$ cat src/rtl/dmem_access_unit_pkg.sv
// Shared encodings for the MEM-stage data-memory access unit: width codes,
// FSM states and the per-width base byte strobe.
package dmem_access_unit_pkg;

    localparam logic [1:0] MEM_W_BYTE = 2'b00;
    localparam logic [1:0] MEM_W_HALF = 2'b01;
    localparam logic [1:0] MEM_W_WORD = 2'b10;

    typedef enum logic [1:0] {
        IDLE  = 2'd0,
        BEAT0 = 2'd1,
        BEAT1 = 2'd2,
        DONE  = 2'd3
    } state_t;

    // Width code 11 falls through to a full word.
    function automatic logic [3:0] base_strb(input logic [1:0] width);
        case (width)
            MEM_W_BYTE: base_strb = 4'b0001;
            MEM_W_HALF: base_strb = 4'b0011;
            default:    base_strb = 4'b1111;
        endcase
    endfunction

endpackage

$ cat src/rtl/dmem_access_unit_lane_align.sv
// Combinational lane steering: store strobes/data for both bus beats, the
// split decision, and reassembly plus extension of load data.
module dmem_lane_align
    import dmem_access_unit_pkg::*;
#(
    parameter int SPLIT = 1
) (
    input  logic [1:0]  k,
    input  logic [1:0]  width,
    input  logic        sign_ext,
    input  logic [31:0] wdata,
    input  logic [31:0] rdata_lo,
    input  logic [31:0] rdata_hi,
    output logic [3:0]  strb0,
    output logic [3:0]  strb1,
    output logic [31:0] wdata0,
    output logic [31:0] wdata1,
    output logic        split,
    output logic [31:0] load_data
);

    logic [7:0]  strb_wide;
    logic [63:0] wdata_wide;
    logic [31:0] load_raw;
    logic [4:0]  bit_shift;

    assign bit_shift = {k, 3'b000};

    // Bits shifted past lane 3 land in the upper half and form beat 1.
    always_comb begin
        strb_wide  = {4'b0000, base_strb(width)} << k;
        wdata_wide = {32'h0, wdata} << bit_shift;
        load_raw   = 32'({rdata_hi, rdata_lo} >> bit_shift);
        strb0      = strb_wide[3:0];
        strb1      = strb_wide[7:4];
        wdata0     = wdata_wide[31:0];
        wdata1     = wdata_wide[63:32];
        split      = (SPLIT != 0) && (strb_wide[7:4] != 4'b0000);
    end

    always_comb begin
        case (width)
            MEM_W_BYTE: load_data = {{24{sign_ext & load_raw[7]}}, load_raw[7:0]};
            MEM_W_HALF: load_data = {{16{sign_ext & load_raw[15]}}, load_raw[15:0]};
            default:    load_data = load_raw;
        endcase
    end

endmodule

$ cat src/rtl/dmem_access_unit.sv
// MEM-stage data-memory responder: runs one load/store from EX/MEM on a
// handshaked word bus, splitting misaligned accesses, and stalls upstream.
module dmem_access_unit
    import dmem_access_unit_pkg::*;
#(
    parameter int ADDR_W = 32,
    parameter int SPLIT  = 1
) (
    input  logic              clk,
    input  logic              rst,
    input  logic [ADDR_W-1:0] addr_i,
    input  logic [31:0]       wdata_i,
    input  logic [1:0]        mem_width_i,
    input  logic              mem_sign_ext_i,
    input  logic              mem_write_i,
    input  logic              mem_read_i,
    output logic              stall_o,
    output logic [31:0]       rdata_o,
    output logic              mem_req_o,
    output logic              mem_we_o,
    output logic [ADDR_W-1:0] mem_addr_o,
    output logic [31:0]       mem_wdata_o,
    output logic [3:0]        mem_wstrb_o,
    input  logic              mem_ack_i,
    input  logic [31:0]       mem_rdata_i
);

    state_t            state_reg, state_next;
    logic              req_reg, req_next;
    logic              we_reg, we_next;
    logic [ADDR_W-1:0] addr_reg, addr_next;
    logic [31:0]       wdata_reg, wdata_next;
    logic [3:0]        strb_reg, strb_next;
    logic [31:0]       rdata_reg, rdata_next;
    logic [1:0]        k_reg, k_next;
    logic [1:0]        width_reg, width_next;
    logic              sext_reg, sext_next;
    logic [31:0]       st_wdata_reg, st_wdata_next;
    logic [31:0]       lo_reg, lo_next;

    logic        pending;
    logic        idle;
    logic [1:0]  al_k;
    logic [1:0]  al_width;
    logic [31:0] al_wdata;
    logic [31:0] al_rdata_lo;
    logic [31:0] al_rdata_hi;
    logic [3:0]  al_strb0, al_strb1;
    logic [31:0] al_wdata0, al_wdata1;
    logic        al_split;
    logic [31:0] al_load;

    assign pending = mem_write_i | mem_read_i;
    assign stall_o = pending & (state_reg != DONE);
    assign idle    = (state_reg == IDLE);

    // In IDLE the aligner sees the live request; afterwards the latched copy.
    assign al_k        = idle ? addr_i[1:0]  : k_reg;
    assign al_width    = idle ? mem_width_i  : width_reg;
    assign al_wdata    = idle ? wdata_i      : st_wdata_reg;
    assign al_rdata_lo = (state_reg == BEAT1) ? lo_reg      : mem_rdata_i;
    assign al_rdata_hi = (state_reg == BEAT1) ? mem_rdata_i : 32'h0;

    dmem_lane_align #(.SPLIT(SPLIT)) u_align (
        .k         (al_k),
        .width     (al_width),
        .sign_ext  (sext_reg),
        .wdata     (al_wdata),
        .rdata_lo  (al_rdata_lo),
        .rdata_hi  (al_rdata_hi),
        .strb0     (al_strb0),
        .strb1     (al_strb1),
        .wdata0    (al_wdata0),
        .wdata1    (al_wdata1),
        .split     (al_split),
        .load_data (al_load)
    );

    always_comb begin
        state_next    = state_reg;
        req_next      = req_reg;
        we_next       = we_reg;
        addr_next     = addr_reg;
        wdata_next    = wdata_reg;
        strb_next     = strb_reg;
        rdata_next    = rdata_reg;
        k_next        = k_reg;
        width_next    = width_reg;
        sext_next     = sext_reg;
        st_wdata_next = st_wdata_reg;
        lo_next       = lo_reg;
        case (state_reg)
            IDLE: begin
                if (pending) begin
                    k_next        = addr_i[1:0];
                    width_next    = mem_width_i;
                    sext_next     = mem_sign_ext_i;
                    st_wdata_next = wdata_i;
                    req_next      = 1'b1;
                    we_next       = mem_write_i;
                    addr_next     = {addr_i[ADDR_W-1:2], 2'b00};
                    wdata_next    = al_wdata0;
                    strb_next     = al_strb0;
                    state_next    = BEAT0;
                end
            end
            BEAT0: begin
                if (mem_ack_i) begin
                    lo_next = mem_rdata_i;
                    if (al_split) begin
                        addr_next  = addr_reg + ADDR_W'(4);
                        wdata_next = al_wdata1;
                        strb_next  = al_strb1;
                        state_next = BEAT1;
                    end else begin
                        req_next   = 1'b0;
                        state_next = DONE;
                        if (!we_reg) rdata_next = al_load;
                    end
                end
            end
            BEAT1: begin
                if (mem_ack_i) begin
                    req_next   = 1'b0;
                    state_next = DONE;
                    if (!we_reg) rdata_next = al_load;
                end
            end
            default: state_next = IDLE;
        endcase
    end

    always_ff @(posedge clk) begin
        if (rst) begin
            state_reg    <= IDLE;
            req_reg      <= 1'b0;
            we_reg       <= 1'b0;
            addr_reg     <= '0;
            wdata_reg    <= 32'h0;
            strb_reg     <= 4'h0;
            rdata_reg    <= 32'h0;
            k_reg        <= 2'b00;
            width_reg    <= 2'b00;
            sext_reg     <= 1'b0;
            st_wdata_reg <= 32'h0;
            lo_reg       <= 32'h0;
        end else begin
            state_reg    <= state_next;
            req_reg      <= req_next;
            we_reg       <= we_next;
            addr_reg     <= addr_next;
            wdata_reg    <= wdata_next;
            strb_reg     <= strb_next;
            rdata_reg    <= rdata_next;
            k_reg        <= k_next;
            width_reg    <= width_next;
            sext_reg     <= sext_next;
            st_wdata_reg <= st_wdata_next;
            lo_reg       <= lo_next;
        end
    end

    assign mem_req_o   = req_reg;
    assign mem_we_o    = we_reg;
    assign mem_addr_o  = addr_reg;
    assign mem_wdata_o = wdata_reg;
    assign mem_wstrb_o = strb_reg;
    assign rdata_o     = rdata_reg;

endmodule

$ cat config.mk
export PLATFORM = asap7
export DESIGN_NAME = dmem_access_unit
export DESIGN_NICKNAME = d
export VERILOG_FILES = /design/src/rtl/dmem_access_unit_pkg.sv /design/src/rtl/dmem_access_unit_lane_align.sv /design/src/rtl/dmem_access_unit.sv
export SDC_FILE = /design/constraint.sdc
export NUM_CORES = 1
export LEC_CHECK = 0
export BUFFER_PORTS_ARGS = -buffer_cell BUFx4_ASAP7_75t_R
export CAP_MARGIN = 25
export CELL_PAD_IN_SITES_DETAIL_PLACEMENT = 1
export CELL_PAD_IN_SITES_GLOBAL_PLACEMENT = 1
export CORE_MARGIN = 1.5
export CORE_UTILIZATION = 33
export CORNER = BC
export CTS_CLUSTER_SIZE = 8
export DETAILED_ROUTE_END_ITERATION = 8
export GPL_ROUTABILITY_DRIVEN = 0
export HOLD_SLACK_MARGIN = 10.0
export PLACE_DENSITY = 0.72
export RECOVER_POWER = 100
export SLEW_MARGIN = 30
export SYNTH_ARGS = -nofsm -noshare
export SYNTH_HDL_FRONTEND = slang
export SYNTH_HIERARCHICAL = 1
export SYNTH_MINIMUM_KEEP_SIZE = 0
export SYNTH_SLANG_ARGS = --single-unit
$ cat constraint.sdc
# times in ps, capacitances in fF
create_clock -name clk -period 820 [get_ports clk]
set_clock_uncertainty 20 [all_clocks]
set_input_delay 123 -clock clk [delete_from_list [all_inputs] [get_ports clk]]
set_output_delay 123 -clock clk [all_outputs]
set_load 2 [all_outputs]
== Word level (Yosys, flattened, before mapping) ==
Cells that the tools add are included.

* Register bits: 173
* Bits in latches: 0
* Memory bits (writable): 0
* ROM bits: 0
* Input bits: 104
* Output and inout port bits: 103
* Word-level logic and storage cells: 75
* Memories: 0

* Add/sub/neg operators: 1
* $mul: 0
* Divide/modulo/power cells: 0
* Magnitude comparators: 0
* Eq/ne operators: 9
* Shift operators: 3
* Muxes and demuxes: 34
* Bitwise operators: 4
* Reduce and logical (&&, ||, !) cells: 12

{| class="wikitable"
|+ Operator list
! operator !! number
|-
| 2-to-1 mux 32 bit || 13
|-
| one-hot mux 32 bit (2 select lines) || 4
|-
| left shift 32 x 5 -> 64 bit || 1
|-
| right shift 64 x 5 -> 32 bit || 1
|-
| adder 32 x 3 -> 32 bit, second input constant || 1
|-
| one-hot mux 4 bit (2 select lines) || 2
|-
| 2-to-1 mux 4 bit || 3
|-
| inequality test 2 bit, second input constant || 6
|-
| 2-to-1 mux 2 bit || 5
|-
| AND reduction 4 bit || 2
|-
| left shift 4 x 2 -> 8 bit || 1
|-
| one-hot mux 2 bit (3 select lines) || 1
|-
| 2-to-1 mux 1 bit || 5
|-
| AND reduction 5 bit || 1
|-
| == test 2 x 1 -> 1 bit, second input constant || 2
|-
| zero test 2 bit || 2
|-
| AND reduction 2 bit || 2
|-
| nonzero test 2 bit || 2
|-
| nonzero test 4 bit || 1
|-
| bitwise AND 1 bit || 3
|-
| one-hot mux 1 bit (3 select lines) || 1
|-
| AND reduction 3 bit || 1
|-
| nonzero test 3 bit || 1
|-
| == test 2 bit, second input constant || 1
|-
| bitwise OR 1 bit || 1
|}

== Logic depth before layout (Yosys ltp) ==
Gate-level depths: netlist of the first run.

* Depth in word-level cells: 9
* Gate-level depth with buffers: 16
* Depth with buffers taken out: 10

== By module ==
The synthesis of the first run kept the hierarchy.

{| class="wikitable"
|+ By module, submodules not included
! module !! instances !! cells each !! area an instance (um^2)
|-
| dmem_access_unit || 1 || 1122 || 135.084
|-
| dmem_lane_align || 1 || 376 || 37.748
|}

== Worst setup path after synthesis of the first run ==
OpenSTA, ideal clock, no wires.

* Path type: register to register
* Start: register state_reg[1]
* End: register addr_reg[16] (netlist: mem_addr_o[16])
* Library setup time: 15.1 ps
* Arrival: 382.9 ps
* Path slack: 402.1 ps
* Cell stages (with the launch flop): 17
* Path buffers: 7
* Path through: DFFHQNx1 BUFx2 NAND2x1 BUFx2 OA21x2 BUFx6f BUFx4f BUFx3 BUFx3 AND2x2 AO21x1 AND2x2 AO21x1 NAND2x1 BUFx2 OA21x2 OA21x2

* Elaborated cells between the ends (all ways): 15
* Those cells by class: eq/ne: 5; shift: 1; mux: 4; reduce/logical: 5

{| class="wikitable"
|+ RTL lines
! element !! RTL line !! text
|-
| start: declaration || dmem_access_unit.sv:28 || <nowiki>state_t state_reg, state_next;</nowiki>
|-
| start signal: assignment || dmem_access_unit.sv:148 || <nowiki>state_reg <= state_next;</nowiki>
|-
| zero test 2 bit || dmem_access_unit.sv:55 || <nowiki>assign idle = (state_reg == IDLE);</nowiki>
|-
| 2-to-1 mux 2 bit || dmem_access_unit.sv:58 || <nowiki>assign al_k = idle ? addr_i[1:0] : k_reg;</nowiki>
|-
| named net al_k[1] || dmem_access_unit.sv:43 || <nowiki>logic [1:0] al_k;</nowiki>
|-
| left shift 4 x 2 -> 8 bit || dmem_access_unit_lane_align.sv:31 || <nowiki>strb_wide = {4'b0000, base_strb(width)} << k;</nowiki>
|-
| named net al_strb1[1] || dmem_access_unit.sv:48 || <nowiki>logic [3:0] al_strb0, al_strb1;</nowiki>
|-
| nonzero test 4 bit || dmem_access_unit_lane_align.sv:38 || <nowiki>split = (SPLIT != 0) && (strb_wide[7:4] != 4'b0000);</nowiki>
|-
| named net al_split || dmem_access_unit.sv:50 || <nowiki>logic al_split;</nowiki>
|-
| inequality test 2 bit (no line) || n/a ||
|-
| AND reduction 4 bit (no line) || n/a ||
|-
| end signal: assignment || dmem_access_unit.sv:151 || <nowiki>addr_reg <= addr_next;</nowiki>
|-
| end: declaration || dmem_access_unit.sv:31 || <nowiki>logic [ADDR_W-1:0] addr_reg, addr_next;</nowiki>
|}

The timed path passes the listed nets, and every way through them passes these cells.
A chain may end at the register's enable or synchronous reset.

== Final worst setup path of the first run ==
* Start: register state_reg[1]
* End: register addr_reg[10] (netlist: mem_addr_o[10])

Same word-level chain as after synthesis.

==> flow_summary.yaml, run 1 <==
run_status:
  status: "complete, but fails checks"
  violations: "capacitance limit, slew limit"
clock_tree:
  htree_levels: 4
  tritoncts: "built"
  cts_root_buffer: "BUFx8"
  cts_buffer_depth: 2
  ctsResizeCount: 0
  cts_sinks: 171
  cts_setup_buffers: 0
  cts_hold_buf: 0
  cts_inserted_buffers: 17
  clkLatencyLatePin_ps: 64
  clk_pin_slew_ps: 11
setup_path:
  r2r_slack_ps: 178
  critPathKind: "register to register"
  cp-end-kind: "register"
  cp.arrival_ps: 673
  cp_data_required_time_ps: 851
  crit_fanout: 42
  start_kind: "register"
sta:
  setup_viol: 0
  rsz0062_at_grt: "no"
  maxSlewHeadroom_pct: -24.2
  worst_pin_slew_ps: 397
  setup_tns_ps: 0
  period_share_pct: 78.3
  finalMaxSlewViolations: 65
  period_minus_slack_ps: 642
  max_freq_ghz: 1.56
  hold_violations: 0
final_layout:
  layout-drive-gt1-share_pct: 41.4
  nFillCells: 3133
  area_delta_synth_final_pct: 14.2
  multi_input_area_sq_um: 104
  fin_nets: 1686
  fin_util_pct: 38.0
  antenna_cells: 0
  register_area_sq_um: 49.9
place:
  detailed_place_hpwl_um: 3450
  io_buffer_count: 204
global_route:
  grt-ovfl-total: 0
  grt_use_m3_pct: 14.5
  grtUsageTotal_pct: 8.48
  busiest_layer: "M2"
  grt_first_pass_wirelength_um: 7160
  grt_pass1_vias: 12300
  grt_max_degree: 96
  use_m4_pct: 3.30
  grtUsagem2_pct: 21.6
routing:
  routed_wl_um: 4790
  drtIter0Drc: 374
  vias_per_cell: 7.77
  detail_route.wl_per_cell_um: 2.72
  dr.pass1.iters: 4
  drc: 0
  via_count: 13700
  ant_nets: 0
die:
  die_h_um: 25.8
  core-area_sq_um: 517
  die_width_um: 25.8
  initial_utilization_pct: 33.3
  std_cell_rows: 84
  die_area_sq_um: 668
  ios: 207
pwr:
  total_power_w: 0.00143
  p_per_area_mw_per_mm2: 7280
  peakVddDrop_mv: 2.21
  p_leak_nw: 125
yosys:
  netlist_instances: 1490
  syn_area_sq_um: 172
  syn_area_per_cell_sq_um: 0.116
  yosysWarnings: 33
hold_path:
  hold_path.class: "register to register"
flow_run:
  drv_cap: 1
==> final cells by class <==
cell class	count	area share, %
Timing Repair Buffer	222	11.9
Tap cell	168	2.49
Inverter	126	2.83
Clock buffer	25	3.88
Clock inverter	5	0.223
Sequential cell	171	25.4
Tie cell	11	0.245
Multi-Input combinational cell	1033	53.0
==> metal layers <==
layer  share of wire (%)  vias up  wire, um
M1                     -     5356         -
M2                    45     7501      2170
M3                    43      696      2040
M4                   9.0      127       432
M5                   3.0        0       142
M6                     0        0         0
M7                     0        -         0
==> worst max-delay path, stage by stage, from the launching register on <==
cell and delay [ps]:
DFFHQNx1 75, NAND2x1 58, NAND2x1 11, OA21x2 50, AND2x2 37, AO21x1 23
AND2x2 21, AO21x1 14, BUFx2 45, NAND2x1 103, BUFx2 54, BUFx16f 27
OA21x2 24, OA21x2 15
==> where the power goes <==
part	total [W]	switching [W]	internal [W]
combinational	0.000596	0.000281	0.000315
clock	0.000417	0.000143	0.000273
sequential	0.000419	0.0000337	0.000385
total	0.00143	0.000458	0.000974
==> path summary, 6_finish.rpt <==
path,end,cells after the start,startpoint
worst min register to register,mem_addr_o[28],1,mem_addr_o[28]
worst min-delay path,mem_addr_o[28],1,mem_addr_o[28]
worst max-delay path,mem_addr_o[10],13,state_reg[1]
worst max register to register,mem_addr_o[10],13,state_reg[1]
==> cells in the final DEF (no fill, tap or decap), drive strengths merged <==
cell type	count
AND2	97
AND3	73
AND4	5
AND5	3
AO21	196
AO211	17
AO22	16
AO32	3
AOI21	18
AOI211	8
AOI22	1
AOI221	7
BUF	247
DFFHQN	171
INV	131
NAND2	174
NOR2	39
NOR3	2
OA21	80
OA211	180
OA31	1
OAI21	13
OAI22	2
OR2	16
OR3	59
OR4	19
OR5	4
TIELO	11
==> per-stage QoR <==
step                setup WS, ps  hold WS, ps  std cells  area [sq um]
floorplan                    402         20.4       1499           173
global placement             235         23.8       1723           187
detailed placement           255         24.5       1727           188
CTS                          291         24.8       1757           196
global route                 151         26.2       1761           196
finish                       178         25.3       1761           196
Note: power is estimated with default switching activity, not from simulation.
==> run 2, diff against run 1 <==
--- a/config.mk
+++ b/config.mk
@@ -5,6 +5,7 @@
 export SDC_FILE = /design/constraint.sdc
 export NUM_CORES = 1
 export LEC_CHECK = 0
+export ABC_AREA = 1
 export BUFFER_PORTS_ARGS = -buffer_cell BUFx4_ASAP7_75t_R
 export CAP_MARGIN = 25
 export CELL_PAD_IN_SITES_DETAIL_PLACEMENT = 1
@@ -16,7 +17,7 @@
 export DETAILED_ROUTE_END_ITERATION = 8
 export GPL_ROUTABILITY_DRIVEN = 0
 export HOLD_SLACK_MARGIN = 10.0
-export PLACE_DENSITY = 0.72
+export PLACE_DENSITY = 0.73
 export RECOVER_POWER = 100
 export SLEW_MARGIN = 30
 export SYNTH_ARGS = -nofsm -noshare
==> constraint.sdc (replaced) <==
# times in ps, capacitances in fF
create_clock -name clk -period 650 [get_ports clk]
set_clock_uncertainty 20 [all_clocks]
set_input_delay 97.5 -clock clk [delete_from_list [all_inputs] [get_ports clk]]
set_output_delay 97.5 -clock clk [all_outputs]
set_load 2 [all_outputs]
==> run 2 against run 1 <==
Effect of this change: the flow now finishes without violations; critical path depth fell by 5; maximum frequency rose by 15%; first-iteration DRC count fell by 43%; via count rose by 1.2%; sequential share of layout area fell by 1.0 points; die area rose by 3.3%; synthesized cell count rose by 12%; combinational power rose by 17%; final area rose by 4.3%; flip-flop and latch count did not move; worst setup slack got worse by 87 ps; critical path type unchanged; critical endpoint is now mem_addr_o[3]; largest power group unchanged.
==> flow_summary.yaml, run 2 <==
run_status:
  status: "completed"
die:
  core-area_sq_um: 533
  die_width_um: 26.3
  die_h_um: 26.3
  die_area_sq_um: 690
  initial_utilization_pct: 33.5
  std_cell_rows: 85
  ios: 207
setup_path:
  cpPeakStageDelay_ps: 103
  slowest_stage: "NOR2x1"
  crit_top_cell: "NAND2x2"
  cp_data_required_time_ps: 681
  critPathKind: "register to register"
  crit_fanout: 64
  cp_top_family: "simple AND/OR/NAND/NOR gates"
  path_buf_inv: 2
  cp_cell_sequence: "BUFx2, NOR2x1, NAND2x2, NAND2x1, NAND2x2, INVx4, OA211x2, NOR2x2"
  cp-end-kind: "register"
  cp.arrival_ps: 590
  start_kind: "register"
clock_tree:
  cts_hold_buf: 0
  cts_root_buffer: "BUFx8"
  cts_setup_buffers: 0
  ctsResizeCount: 0
  tritoncts: "built"
  cts_inserted_buffers: 17
  cts_buffer_depth: 2
  htree_levels: 4
  clk_pin_slew_ps: 13
  clkLatencyLatePin_ps: 65
  cts_sinks: 171
sta:
  setup_ws_ps: 90.5
  setup_viol: 0
  max_freq_ghz: 1.79
  setup_tns_ps: 0
  maxSlewHeadroom_pct: 29.5
  hold_violations: 0
  period_share_pct: 86.1
  rsz0062_at_grt: "no"
  finalMaxSlewViolations: 0
  worst_pin_slew_ps: 226
  period_minus_slack_ps: 559
final_layout:
  area_delta_synth_final_pct: 14.8
  final_cell_mix: "INVx1 (252), AO21x1 (237), BUFx4 (204), OA21x2 (182), DFFHQNx1 (171)"
  layout-drive-gt1-share_pct: 35.8
  fin_nets: 1888
  stdcell_count: 1967
  nFillCells: 3352
  antenna_cells: 0
  layout_commonest_cell: "INVx1"
global_route:
  grtUsageTotal_pct: 8.45
  grt_max_degree: 70
  grt_first_pass_wirelength_um: 7390
  grt-ovfl-total: 0
  grt_pass1_vias: 12800
hold_path:
  hold_path.class: "register to register"
place:
  io_buffer_count: 204
  detailed_place_hpwl_um: 3720
  place_inst: 1933
  pre_cts_ws_ps: 166
pwr:
  peakVddDrop_mv: 2.62
  p_per_area_mw_per_mm2: 8420
  total_power_w: 0.00173
  p_leak_nw: 129
routing:
  routed_wl_um: 4860
  via_count: 13800
  vias_per_cell: 7.04
  dr.pass1.iters: 4
  detail_route.wl_per_cell_um: 2.47
  ant_nets: 0
  drc: 0
  drtIter0Drc: 214
yosys:
  syn_area_sq_um: 179
  yosysWarnings: 33
  netlist_instances: 1666
  syn_area_per_cell_sq_um: 0.107
flow_run:
  drv_cap: 0
run 2: area by class of cell:
cell class                      count  area, sq um  area share (%)
Multi-Input combinational cell   1104          107            52.2
Sequential cell                   171         49.9            24.3
Timing Repair Buffer              221         22.7            11.1
Inverter                          258         11.4            5.57
Clock buffer                       22         6.72            3.28
Tap cell                          170         4.96            2.42
Clock inverter                     10         1.91           0.932
Tie cell                           11        0.481           0.235
run 2: final timing paths:
kind | from | to | slack [ps] | depth (start not counted)
min reg2reg | mem_addr_o[11] | mem_addr_o[11] | 25 | 1
max | state_reg[0] | mem_addr_o[3] | 91 | 8
min | mem_addr_o[11] | mem_addr_o[11] | 25 | 1
max reg2reg | state_reg[0] | mem_addr_o[3] | 91 | 8
run 2: layer usage:
layer / vias up / global-route usage [%] / wire length [um]
M1: 5576 / - / -
M2: 7539 / 20.2 / 2090
M3: 607 / 15.9 / 2220
M4: 125 / 3.15 / 424
M5: 0 / 1.95 / 123
M6: 0 / 0 / 0
M7: - / 0 / 0
run 2: metrics by stage:
stage | hold WS, ps | cell area (sq um) | util, %
after global placement | 24.4 | 196 | 36.8
after detailed placement | 24.4 | 196 | 36.8
after global routing | 26.5 | 205 | 38.5
final | 25.3 | 205 | 38.5
after CTS | 24.9 | 205 | 38.4
after floorplan | 21.5 | 179 | -
run 2: where the power goes:
part	switching, W	leakage, nW	internal [W]
logic	0.000356	93.2	0.000339
clock network	0.000196	7.65	0.000312
registers	0.0000327	27.7	0.000489
total	0.000585	129	0.00114
==> run 3, diff against run 2 <==
==> constraint.sdc (replaced) <==
# times in ps, capacitances in fF
create_clock -name clk -period 560 [get_ports clk]
set_clock_uncertainty 20 [all_clocks]
set_input_delay 84 -clock clk [delete_from_list [all_inputs] [get_ports clk]]
set_output_delay 84 -clock clk [all_outputs]
set_load 2 [all_outputs]
==> run 3 against run 2 <==
Effect of this change: die area did not move; global-route usage up 0.10 points; via count up 1.6%; combinational power up 17%; count of clock-buffer cells in the layout increased by 2; flip-flop and latch count unchanged; critical endpoint is now rdata_o[28]; clock power is 13% higher; worst setup slack lost 42 ps; register-to-register slack lost 42 ps.
==> flow_summary.yaml, run 3 (synthesis results as in run 2) <==
run_status:
  status: "completed"
setup_path:
  reg2regPathDepth: 10
  critPathKind: "register to register"
  r2r-end: "rdata_o[28]"
  setup.worst_path.start: "state_reg[1]"
  cp_top_family: "buffers and inverters"
  cp_data_required_time_ps: 588
  cp.depth: 10
  slowest_stage: "DFFHQNx1"
  r2r_start: "state_reg[1]"
  cpPeakStageDelay_ps: 76
  cp_cell_sequence: "NAND2x1, BUFx2, AO21x1, BUFx3, OA211x2, AND2x2, NOR2x2, BUFx2, NAND2x1, OA211x2"
  path_buf_inv: 3
  crit_fanout: 64
  cp.arrival_ps: 539
  cp-end-kind: "register"
  r2r_slack_ps: 49
  start_kind: "register"
pwr:
  combPwrFrac_pct: 40.9
  switching_power_w: 0.000665
  power_frac_clock_pct: 28.7
  p_leak_nw: 128
  pwr-share-seq_pct: 30.4
  peakVddDrop_mv: 2.58
  switching_share_pct: 33.4
  p_per_area_mw_per_mm2: 9780
  power.internal_w: 0.00133
sta:
  hold_violations: 0
  max_freq_ghz: 1.96
  maxSlewHeadroom_pct: 29.1
  setup_tns_ps: 0
  finalMaxSlewViolations: 0
  period_share_pct: 91.3
  worst_pin_slew_ps: 227
  setup_viol: 0
  period_minus_slack_ps: 511
  rsz0062_at_grt: "no"
final_layout:
  area_delta_synth_final_pct: 14.0
  layout_commonest_cell: "INVx1"
  antenna_cells: 0
  layout-drive-gt1-share_pct: 35.9
  fin_nets: 1888
  fin_util_pct: 38.2
  final_cell_mix: "INVx1 (253), AO21x1 (238), BUFx4 (204), OA21x2 (182), DFFHQNx1 (171)"
clock_tree:
  cts_sinks: 171
  cts_setup_buffers: 0
  clkLatencyLatePin_ps: 66
  cts_buffer_depth: 2
  cts_inserted_buffers: 17
  cts_hold_buf: 0
  tritoncts: "built"
  cts_root_buffer: "BUFx8"
  ctsResizeCount: 0
  htree_levels: 4
  clk_pin_slew_ps: 11
routing:
  ant_nets: 0
  vias_per_cell: 7.16
  drtIter0Drc: 212
  dr.pass1.iters: 4
  detail_route.wl_per_cell_um: 2.50
  highest_layer: "M5"
  routed_wl_um: 4910
  drc: 0
  m4_wirelength_um: 439
  m2Wirelength_um: 2110
  via_count: 14100
  m3_length_um: 2240
die:
  die_width_um: 26.3
  die_h_um: 26.3
  std_cell_rows: 85
  initial_utilization_pct: 33.5
  die_area_sq_um: 690
  core-area_sq_um: 533
  ios: 207
global_route:
  grt_max_degree: 85
  grt_pass1_vias: 13000
  grt-ovfl-total: 0
  grtUsageTotal_pct: 8.55
  grt_first_pass_wirelength_um: 7490
place:
  io_buffer_count: 204
  detailed_place_hpwl_um: 3750
hold_path:
  whs_endpoint: "lo_reg[31]"
  hold_path.class: "input pin to register"
  min_path_cells: 3
  min_from: "mem_rdata_i[31]"
flow_run:
  drv_cap: 0
run 3: worst max path at each step:
stage | end | slack [ps]
6_report | rdata_o[28] | 49
5_1_grt | rdata_o[20] | 30
4_1_cts | mem_addr_o[3] | 80
3_5_place_dp | mem_addr_o[3] | 71
3_3_place_gp | mem_addr_o[3] | 80
2_1_floorplan | mem_addr_o[3] | 184
run 3: per-layer routing:
layer,vias to the layer above,track usage (%)
M3,697,16.1
M4,125,3.23
M7,-,0
M2,7674,20.3
M1,5575,-
M5,0,2.01
M6,0,0
run 3: power by group through the flow:
stage          Sequential, W  Combinational, W  Clock, W
3_5_place_dp        0.000618          0.000814         0
2_1_floorplan       0.000614          0.000651         0
5_1_grt             0.000608          0.000853  0.000596
6_report            0.000605          0.000814  0.000572
3_3_place_gp        0.000618          0.000808         0
4_1_cts             0.000605          0.000816  0.000579
run 3: worst min-delay path, cell delays in order:
cell     delay [ps]
BUFx4            16
INVx1             7
AOI21x1           7
run 3: area by class of cell:
cell class	instances	area, sq um
tap	170	4.96
tie	11	0.481
multi-input combinational	1104	107
timing repair buffer	221	22.3
inverter	258	11.4
clock inverter	7	0.583
fill	3414	329
clock buffer	24	6.91
sequential	171	49.9
run 3: stage by stage:
| stage | worst slack, ps | hold WS [ps] | power (W) | instances | area, sq um |
|---|---|---|---|---|---|
| 2_1_floorplan | 184 | 21.5 | 0.00127 | 1675 | 179 |
| 3_3_place_gp | 79.5 | 24.2 | 0.00143 | 1935 | 196 |
| 3_5_place_dp | 71.1 | 24.3 | 0.00143 | 1935 | 196 |
| 4_1_cts | 79.6 | 15.9 | 0.00200 | 1966 | 204 |
| 5_1_grt | 29.5 | 14.4 | 0.00206 | 1966 | 204 |
| 6_report | 48.9 | 18.3 | 0.00199 | 1966 | 204 |
